[src/rtl/uart_rx_if.sv]
// UART receive-side bundle: serial line in, received byte and status out.
// master = line driver / byte consumer side, slave = the receiver itself.
interface uart_rx_if;
  logic       rx;
  logic [7:0] data;
  logic       rx_valid;
  logic       frame_err;
  logic       busy;

  modport master (
    output rx,
    input  data,
    input  rx_valid,
    input  frame_err,
    input  busy
  );

  modport slave (
    input  rx,
    output data,
    output rx_valid,
    output frame_err,
    output busy
  );
endinterface

[src/rtl/uart_rx.sv]
// 8N1 UART receiver. The serial line is double-flopped, a start edge is
// qualified at mid-start-bit, and each data/stop bit is sampled at mid-bit.
// A good frame updates data with a one-cycle rx_valid pulse; a low stop bit
// gives a one-cycle frame_err pulse and then waits for the line to go high.
module uart_rx #(
  parameter int BAUD_RATE   = 115_200,
  parameter int CLOCK_SPEED = 50_000_000
) (
  input  logic      clk,
  input  logic      rst,
  uart_rx_if.slave  bus
);

  localparam int BAUD_WIDTH = CLOCK_SPEED / BAUD_RATE;
  localparam int HALF_WIDTH = BAUD_WIDTH / 2;
  localparam int CNT_W      = $clog2(BAUD_WIDTH);

  localparam logic [CNT_W-1:0] HALF_LAST = CNT_W'(HALF_WIDTH - 1);
  localparam logic [CNT_W-1:0] BAUD_LAST = CNT_W'(BAUD_WIDTH - 1);

  typedef enum logic [2:0] {
    IDLE      = 3'd0,
    START     = 3'd1,
    DATA      = 3'd2,
    STOP      = 3'd3,
    WAIT_HIGH = 3'd4
  } state_t;

  // Synchronizer
  logic             r_rx_meta;
  logic             r_rx_s;

  // Control state
  state_t           r_state;
  logic [CNT_W-1:0] r_clk_cnt;
  logic [2:0]       r_bit_idx;
  logic [7:0]       r_data;
  logic             r_rx_valid;
  logic             r_frame_err;

  // Assembly shift register (data path, not reset)
  logic [7:0]       r_shift;

  // Next-state values
  state_t           w_state_nxt;
  logic [CNT_W-1:0] w_cnt_nxt;
  logic [2:0]       w_idx_nxt;
  logic [7:0]       w_shift_nxt;
  logic [7:0]       w_data_nxt;
  logic             w_valid_nxt;
  logic             w_ferr_nxt;

  // Two-flop synchronizer; both flops reset high so reset never looks like a start bit
  always_ff @(posedge clk) begin
    if (rst) begin
      r_rx_meta <= 1'b1;
      r_rx_s    <= 1'b1;
    end else begin
      r_rx_meta <= bus.rx;
      r_rx_s    <= r_rx_meta;
    end
  end

  // Next-state and strobe logic: counts to mid-bit, samples, then advances
  always_comb begin
    w_state_nxt = r_state;
    w_cnt_nxt   = r_clk_cnt;
    w_idx_nxt   = r_bit_idx;
    w_shift_nxt = r_shift;
    w_data_nxt  = r_data;
    w_valid_nxt = 1'b0;
    w_ferr_nxt  = 1'b0;

    case (r_state)
      IDLE: begin
        if (!r_rx_s) begin
          w_state_nxt = START;
          w_cnt_nxt   = '0;
        end
      end

      START: begin
        if (r_clk_cnt == HALF_LAST) begin
          w_cnt_nxt = '0;
          if (!r_rx_s) begin
            w_state_nxt = DATA;
            w_idx_nxt   = 3'd0;
          end else begin
            // Line went high again before mid-start: treat as a glitch
            w_state_nxt = IDLE;
          end
        end else begin
          w_cnt_nxt = r_clk_cnt + 1'b1;
        end
      end

      DATA: begin
        if (r_clk_cnt == BAUD_LAST) begin
          w_cnt_nxt              = '0;
          w_shift_nxt[r_bit_idx] = r_rx_s;
          if (r_bit_idx == 3'd7) begin
            w_state_nxt = STOP;
          end else begin
            w_idx_nxt = r_bit_idx + 3'd1;
          end
        end else begin
          w_cnt_nxt = r_clk_cnt + 1'b1;
        end
      end

      STOP: begin
        if (r_clk_cnt == BAUD_LAST) begin
          w_cnt_nxt = '0;
          if (r_rx_s) begin
            w_data_nxt  = r_shift;
            w_valid_nxt = 1'b1;
            w_state_nxt = IDLE;
          end else begin
            // Stop bit low: report once, then wait out a break / stuck-low line
            w_ferr_nxt  = 1'b1;
            w_state_nxt = WAIT_HIGH;
          end
        end else begin
          w_cnt_nxt = r_clk_cnt + 1'b1;
        end
      end

      WAIT_HIGH: begin
        if (r_rx_s) begin
          w_state_nxt = IDLE;
        end
      end

      default: begin
        w_state_nxt = IDLE;
        w_cnt_nxt   = '0;
      end
    endcase
  end

  // Control register bank; reset aborts any frame in flight without a strobe
  always_ff @(posedge clk) begin
    if (rst) begin
      r_state     <= IDLE;
      r_clk_cnt   <= '0;
      r_bit_idx   <= 3'd0;
      r_data      <= 8'h00;
      r_rx_valid  <= 1'b0;
      r_frame_err <= 1'b0;
    end else begin
      r_state     <= w_state_nxt;
      r_clk_cnt   <= w_cnt_nxt;
      r_bit_idx   <= w_idx_nxt;
      r_data      <= w_data_nxt;
      r_rx_valid  <= w_valid_nxt;
      r_frame_err <= w_ferr_nxt;
    end
  end

  // Shift register holds bits of the frame being assembled; no reset needed
  always_ff @(posedge clk) begin
    r_shift <= w_shift_nxt;
  end

  assign bus.data      = r_data;
  assign bus.rx_valid  = r_rx_valid;
  assign bus.frame_err = r_frame_err;
  assign bus.busy      = (r_state != IDLE);

endmodule

[src/flat_wrapper.sv]
// flat-port wrapper written by rule: the top's interface ports become plain ports
module uart_rx_flat 
#(
  parameter int BAUD_RATE   = 115_200,
  parameter int CLOCK_SPEED = 50_000_000
)
  (clk, rst, bus_rx, bus_data, bus_rx_valid, bus_frame_err, bus_busy);
  uart_rx_if bus_i ();
  input  logic clk;
  input  logic rst;
  input wire logic [$bits(bus_i.rx)-1:0] bus_rx;
  output wire logic [$bits(bus_i.data)-1:0] bus_data;
  output wire logic [$bits(bus_i.rx_valid)-1:0] bus_rx_valid;
  output wire logic [$bits(bus_i.frame_err)-1:0] bus_frame_err;
  output wire logic [$bits(bus_i.busy)-1:0] bus_busy;
  assign bus_i.rx = bus_rx;
  assign bus_data = bus_i.data;
  assign bus_rx_valid = bus_i.rx_valid;
  assign bus_frame_err = bus_i.frame_err;
  assign bus_busy = bus_i.busy;
  uart_rx #(.BAUD_RATE(BAUD_RATE), .CLOCK_SPEED(CLOCK_SPEED)) u_core (.clk(clk), .rst(rst), .bus(bus_i));
endmodule
[config.mk]
export PLATFORM = ihp-sg13g2
export DESIGN_NAME = uart_rx_flat
export DESIGN_NICKNAME = d
export VERILOG_FILES = /design/src/rtl/uart_rx_if.sv /design/src/rtl/uart_rx.sv /design/src/flat_wrapper.sv
export SDC_FILE = /design/constraint.sdc
export NUM_CORES = 1
export LEC_CHECK = 0
export ABC_AREA = 1
export BUFFER_PORTS_ARGS = -buffer_cell sg13g2_buf_2
export CAP_MARGIN = 20
export CORE_MARGIN = 24
export CORE_UTILIZATION = 30
export DETAILED_ROUTE_END_ITERATION = 10
export PLACE_DENSITY = 0.48
export SLEW_MARGIN = 20
export SYNTH_ARGS = -nofsm -noshare
export SYNTH_HDL_FRONTEND = slang
export SYNTH_SLANG_ARGS = --single-unit
[constraint.sdc]
create_clock -name clk -period 1.1 [get_ports clk]
set_input_delay 0.22 -clock clk [delete_from_list [all_inputs] [get_ports clk]]
set_output_delay 0.22 -clock clk [all_outputs]
set_load 0.05 [all_outputs]
# == Word level (Yosys, flattened, before mapping) ==
# Index checks and enable logic that the tools add are counted.
# word_totals
out_inout_bits,11
ff_bits,35
inputBits,3
wordCells,65
# classes
n_bitwise,3
eq_ne,15
add_sub_neg,2
magnitude_cmp,2
muxes,23
reduce_logical,11
# op_table
cell,n
$pmux W9 S4,1
$mux W3,11
$mux W9,3
$pmux W3 S5,1
$ne A2 B1 Y1 const B,5
$add A9 B1 Y9 const B,1
$eq A9 B8 Y1 const B,1
$eq A9 B9 Y1 const B,1
$bwmux W8,1
$eq A3 B2 Y1 const B,2
$eq A3 B3 Y1 const B,2
$ne A2 B2 Y1 const B,3
$pmux W3 S2,1
$reduce_and A6 Y1,1
$reduce_and A5 Y1,1
$lt A3 B4 Y1 const B,1
$reduce_and A2 Y1,2
$add A3 B1 Y3 const B,1
$demux W1 S3,1
$eq A3 B1 Y1 const B,1
$ge A3 B1 Y1 const B,1
$logic_not A3 Y1,1
$mux W1,3
$not A1 Y1,3
7 further kinds,7

# == Depth between registers and ports, before layout ==
# Gate-level depths: netlist of the first run.
# depth
ltp_word,5
ltp_mapped,10

# == Worst setup path after synthesis of the first run ==
# OpenSTA, ideal clock, no wires.
# synth_path
path_kind,reg2reg
startpoint,register u_core.r_clk_cnt[0]
endpoint,register u_core.r_data[0] (netlist: u_core.bus.data[0])
n_path_buf,0
synth_period_minus_slack_ns,0.999
path_stages_with_launch,8
path_slack_ns,0.101
arrival_time_ns,0.873
path_cell_list,dfrbpq_1 -> nand2_2 -> nor3_2 -> nand2_2 -> nor3_2 -> inv_4 -> nand2_1 -> a21oi_1
# synth_via
elab_chain_cells,2
# synth_rtl
element,line,rtl
from (decl),uart_rx.sv:35,logic [CNT_W-1:0] r_clk_cnt;
from (signal assigned),uart_rx.sv:152,r_clk_cnt <= w_cnt_nxt;
$eq A9 B9 Y1,uart_rx.sv:112,if (r_clk_cnt == BAUD_LAST) begin
$reduce_and A3 Y1 (no line),--,
to (signal assigned),uart_rx.sv:154,r_data <= w_data_nxt;
to (decl),uart_rx.sv:37,logic [7:0] r_data;
# Every way passes these cells.
# A chain may end at the register's enable or synchronous reset.

# == Final worst setup path of the first run ==
# layout_path
startpoint,register u_core.r_clk_cnt[2]
endpoint,register u_core.r_bit_idx[0]
# layout_via
elab_chain_cells,3
# layout_rtl
element,line,rtl
$eq A9 B9 Y1 or $eq A9 B8 Y1 (tied branches),"uart_rx.sv:98, uart_rx.sv:83",
$ne A2 B1 Y1 (no line),--,
$reduce_and A5 Y1 (no line) *,--,
to (signal assigned),uart_rx.sv:153,r_bit_idx <= w_idx_nxt;
to (decl),uart_rx.sv:36,logic [2:0] r_bit_idx;
# Mark *: on every way between the ends. The rest lies on a longest branch, timed or not.

==> metrics.txt, run 1 <==
initial core utilization=30.8%; Row Count=27; Vias/cell=5.10; Worst Tran Pin Value=193 ps; Clk Latency, worst-skew pair=220 ps; dpl cells=293; # nets final=314; Cell variety after synth=23; final setup fails=0; Worst path max stage delay=200 ps; Die X=153 um; Final ANT Viol Nets=0; Critical Path AT=1170 ps; Final WS setup=38.5 ps; routed len/inst=18.2 um; DR iter-0 viols=42; Post-DP HPWL=4260 um; Register Area=1730 um^2; I/O Pins=14; gp weighted congestion=0.477; final max-slew violation count=0; DRC violations left=0; leakage=415 nW; crit path capture type=flop; synthesized area=3290 um^2; Req. time, crit path=1210 ps; final hold vios=0; most used cell, CP=nand2_2; Worst Hold Path Cells=2; Pre-antenna DRT Iters=4; CTS Root Cell=buf_4; Mean Syn Cell Area=14.4 um^2; Clk pin slew, worst setup/hold paths=40 ps; total number of clock tree sinks=35; area delta synth->final=27.5%; ANT cells=0; DR vias=1,601; minimum clock period=1060 ps; chip height=153 um; crit-path cells=inv_4 > nand2_2 > nor3_2 > nand2_2 > buf_2 > nand2_2 > nand3_1 > nand2_1 > nand2_1 > nor2_1; Synth Register Bits=35; area of the multi-input gates=1550 um^2; initial antenna violation count=0; RSZ-0062 raised after global routing=yes; total gr overflow=0; Max Clock Freq=0.942 GHz; Non-Filler Instances=314; YS warnings=1; pwr dens=820 nW/um^2; Critical-path top delay cell=dfrbpq_2; crit path launch type=flop; Worst slew margin=92.3%; commonest non-fill, non-tap cell in the layout=nand2_1; maximum fanout along the worst path=5; R2R depth=10; Synth area leaders=dfrbpq_1, nand2_1, nor2_1, a21oi_1, inv_1; maximum vdd drop=8050 uV; clock skew=3.34 ps; commonest non-fill, non-tap cells in the layout=nand2_1, tiehi, dfrbpq_1; global-route wire length before repair=9270 um; outcome=complete, no violations; number of global-route vias before repair=1,691; CTS buffer count=9; hold crit path type=in2reg; all-layer global routing usage=3.51%; Final Cycle Share=96.5%; Buffers on Ports=13; dominant cell type by area after synthesis=dfrbpq_1; Max Cap Viol=0; share of layout cells above drive strength 1=27.1%; post-synth top area share=52.1%; Well Taps=0; Die Area=23,300 um^2; number of max-fanout violations in the final report=0; register area share after synthesis=52.1%; CTS tree=built; Routed WL=5710 um; H-Tree Depth=3; pre-CTS WS=15.3 ps; pin count of the biggest net entering global routing=9; cells after synthesis=229; Core Region=10,700 um^2; CTS Hold Bufs=0; Clock Tree Buf Depth=2; Fillers=705; critical path type=reg2reg
-- synthesized netlist by cell type (all sizes together) --
cell type / n
a22oi: 1
nand3: 8
or4: 1
nor2: 30
and3: 1
nand2b: 3
buf: 2
a21o: 1
a21oi: 13
inv: 24
tiehi: 1
nor2b: 9
o21ai: 10
nor3: 12
dfrbpq: 35
xnor2: 2
nor4: 4
nand2: 72
-- registers in the layout (all words and copies together) (netlist names), 3 cells and up --
| signal | flops |
|---|---|
| u_core.r_clk_cnt | 9 |
| u_core.bus.data | 8 |
| u_core.r_shift | 8 |
| u_core.r_bit_idx | 3 |
| u_core.r_state | 3 |
-- report_power, final --
| group | switching, W | internal (W) |
|---|---|---|
| combinational | 0.000573 | 0.000336 |
| sequential | 0.0000552 | 0.00185 |
| clock | 0.000314 | 0.000313 |
-- path summary, 6_finish.rpt --
kind                                     startpoint             endpoint  slack, ps
worst max-delay path            u_core.r_clk_cnt[2]  u_core.r_bit_idx[0]         40
worst min-delay path                         bus_rx     u_core.r_rx_meta        150
worst max register to register  u_core.r_clk_cnt[2]  u_core.r_bit_idx[0]         40
worst min register to register     u_core.r_rx_meta        u_core.r_rx_s        280
-- layer usage --
metal | track usage [%] | wire length [um]
Metal2 | 8.14 | 2930
Metal3 | 6.11 | 2670
Metal4 | 0 | 102
Metal5 | 0 | 0
-- worst max-delay path, delay by kind of cell (launching register included) --
family | cells | cell delay (ps)
and+or+nand+nor | 8 | 600
DFF | 1 | 200
buffers and inverters | 2 | 150
-- layout make-up --
type	instances	area share, %
Clock buffer	9	3.11
Tie cell	35	6.05
Sequential cell	35	41.3
Multi-Input combinational cell	167	36.8
Inverter	24	3.85
Timing Repair Buffer	39	8.21
Clock inverter	5	0.649
-- cell families (layout without fill, tap and decap cells) --
| group | after synthesis | in the layout | synth area share, % |
|---|---|---|---|
| other | 1 | 35 | 0.221 |
| buffers and inverters | 26 | 77 | 4.91 |
| xor gates and xnor gates | 2 | 2 | 0.882 |
| and+or+nand+nor | 140 | 140 | 34.8 |
| AOI/OAI and AO/OA | 25 | 25 | 7.06 |
| DFF | 35 | 35 | 52.1 |
-- per-stage QoR --
| stage | power, W | TNS [ps] | cell area [um^2] | utilization (%) | hold slack (ps) |
|---|---|---|---|---|---|
| after CTS | 0.00338 | 0 | 3960 | 37.1 | 136 |
| after detailed placement | 0.00274 | 0 | 3800 | 35.6 | 273 |
| after global placement | 0.00274 | -12.9 | 3800 | 35.6 | 267 |
| final | 0.00344 | 0 | 4200 | 39.3 | 150 |
| after global routing | 0.00367 | -959 | 4200 | 39.3 | 130 |
| after floorplan | 0.00251 | 0 | 3540 | - | 253 |
-- what timing repair did --
action | in CTS | in global routing
endpoints found under the setup margin | 1 | 29
pin swaps | 0 | 15
resized for setup | 2 | 46
endpoints found under the hold margin | 0 | 0
setup buffers | 0 | 7
Note: power is estimated with default switching activity, not from simulation.
==> run 2: changes to the inputs <==
Settings changed: CORE_MARGIN 24 to default.
Clock period 1.1 ns to 1 ns, I/O delays scaled along.
==> run 2 against run 1 <==
  * The flow now finishes with violations (negative setup slack)
  * Routed wire length is 2.7% higher
  * Cell area is 9.4% higher
  * Clock power is 12% higher
  * Sequential power is 9% higher
  * Global-route usage is 0.95 points higher
  * First-iteration DRC count grew to 3.4 times the previous value
  * Clock skew is 1.2 ps higher
  * Via count is 2.9% higher
  * Combinational power is 43% higher
  * Highest routed layer unchanged
==> metrics.txt, run 2 (synthesized netlist as in run 1, its figures left out) <==
total number of clock tree sinks=35 (unchanged); clock power share=17.1% (-1.1 points); number of global-route vias before repair=1,721 (+1.8%); Sw Ratio=28.2% (+0.81 points); pin count of the biggest net entering global routing=9 (unchanged); DR iter-0 viols=141 (+240%); CTS buffer count=9 (unchanged); commonest non-fill, non-tap cell in the layout=buf_1; RSZ-0062 raised after global routing=yes; Final ANT Viol Nets=0 (unchanged); DR vias=1,647 (+2.9%); violated checks=negative setup slack; Die Area=19,500 um^2 (-16%); Max Cap Viol=0 (unchanged); Int Pwr=0.00294 W (+18%); CTS Hold Bufs=0 (unchanged); number of max-fanout violations in the final report=0 (unchanged); largest register by flop count=u_core.r_clk_cnt; crit path capture=u_core.r_state[0]; Worst Tran Pin Value=245 ps (+52.7 ps); CTS tree=built; maximum fanout along the worst path=6 (+1); Total Neg Setup Slack=-143 ps (-143 ps); Routed WL=5860 um (+2.7%); CP Depth=9 (-1); chip height=140 um (-8.5%); Worst path max stage delay=200 ps (about the same); Row Count=27 (unchanged); Clk Latency, worst-skew pair=220 ps (about the same); most used cell, CP=nand2_2; maximum vdd drop=9720 uV (+21%); leakage=392 nW (-5.6%); Non-Filler Instances=349 (+11%); global-route wire length before repair=9600 um (+3.6%); R2R Path End=u_core.r_state[0]; initial core utilization=31.0% (+0.14 points); H-Tree Depth=3 (unchanged); pre-CTS WS=-70.6 ps (-85.8 ps); dpl cells=321 (+9.6%); CTS Root Cell=buf_4; hold crit path type=in2reg; Critical Path AT=1130 ps (-40 ps); Final Cycle Share=102% (+5.8 points); Critical-path top delay cell=dfrbpq_2; ANT cells=0 (unchanged); Post-DP HPWL=4340 um (+1.9%); Core Region=10,600 um^2 (-0.46%); minimum clock period=1020 ps (-38.7 ps); commonest non-fill, non-tap cells in the layout=buf_1, nand2_1, nand2_2, tiehi, dfrbpq_1; area delta synth->final=39.5%; Buffers on Ports=13 (unchanged); switching pwr=0.00115 W (+22%); initial antenna violation count=0 (unchanged); crit path capture type=flop; Die X=140 um (-8.5%); R2R depth=9 (-1); r2r startpoint=u_core.r_clk_cnt[1]; DRC violations left=0 (unchanged); share of layout cells above drive strength 1=33.5% (+6.5 points); clock skew=4.58 ps (+1.24 ps); cell family with most CP delay=simple AND/OR/NAND/NOR gates; share of total power in sequential cells=51.1% (-4.3 points); CP bufs+invs=1 (-1); final setup fails=16 (+16); Comb pwr share=31.8% (+5.4 points); Final WS setup=-22.8 ps (-61.3 ps); final max-slew violation count=0 (unchanged); R2R Setup Slk=-20 ps (-60 ps); Vias/cell=4.72 (-7.4%); Max Clock Freq=0.978 GHz (+3.8%); Pre-antenna DRT Iters=4 (unchanged); outcome=finished, violations left; pwr dens=892 nW/um^2 (+8.7%); I/O Pins=14 (unchanged); Worst slew margin=90.2% (-2.1 points); Clock Tree Buf Depth=2 (unchanged); Req. time, crit path=1100 ps (-110 ps); Well Taps=0 (unchanged); routed len/inst=16.8 um (-7.6%); gp weighted congestion=0.445 (-6.6%); Clk pin slew, worst setup/hold paths=40 ps (about the same); critical path type=reg2reg; Largest register FFs=9 (unchanged); crit path launch type=flop; crit-path cells=inv_4 > nand2_2 > nor3_2 > nand2_2 > nand2_2 > nand3_1 > nand2_1 > nand2_1 > nor2b_1; total gr overflow=0 (unchanged); CP startpoint=u_core.r_clk_cnt[1]; final hold vios=0 (unchanged); # nets final=349 (+11%); all-layer global routing usage=4.47% (+0.95 points)
## run 2: cell count changes in the layout (fill, tap and decap cells not counted), sizes merged
cell	change
buf	+35
## run 2: worst min path at each step
stage,start,endpoint,cells after the start
after floorplan,u_core.r_rx_meta,u_core.r_rx_s,1
after global placement,u_core.r_rx_meta,u_core.r_rx_s,1
after detailed placement,u_core.r_rx_meta,u_core.r_rx_s,1
after CTS,bus_rx,u_core.r_rx_meta,2
after global routing,bus_rx,u_core.r_rx_meta,2
final,bus_rx,u_core.r_rx_meta,2
## run 2: per-stage QoR
step | total power [W] | instance area [um^2] | hold slack [ps] | utilization (%)
finish | 0.00409 | 4590 | 129 | 43.2
global route | 0.00435 | 4590 | 106 | 43.2
CTS | 0.00392 | 4330 | 117 | 40.7
detailed placement | 0.00313 | 4000 | 257 | 37.7
global placement | 0.00313 | 4000 | 255 | 37.7
floorplan | 0.00276 | 3540 | 253 | -
## run 2: final cells by class
class | instances | area, um^2
Multi-Input combinational cell | 167 | 1660
Timing Repair Buffer | 74 | 617
Sequential cell | 35 | 1740
Inverter | 24 | 169
Tie cell | 35 | 254
Fill cell | 688 | 6040
Clock inverter | 5 | 27.2
Clock buffer | 9 | 131
## run 2: layer usage
metal	vias to the layer above	part of all wire, %	GRT usage [%]	routed length, um
Metal5	-	0	0	0
Metal4	0	0.77	0	45
Metal3	9	47	7.66	2750
Metal2	678	52	10.5	3060
Metal1	960	-	-	-
## run 2: power groups by stage
stage,registers (W),clock network (W),logic [W]
global placement,0.00209,0,0.00104
global route,0.00210,0.000797,0.00146
floorplan,0.00210,0,0.000664
finish,0.00209,0.000700,0.00130
CTS,0.00207,0.000727,0.00112
detailed placement,0.00209,0,0.00104
## run 2: repair_timing
item,4_1_cts,5_1_grt
gates resized for setup,35,47
endpoints found under the setup margin,29,33
pin swaps,16,22
setup buffers,5,9
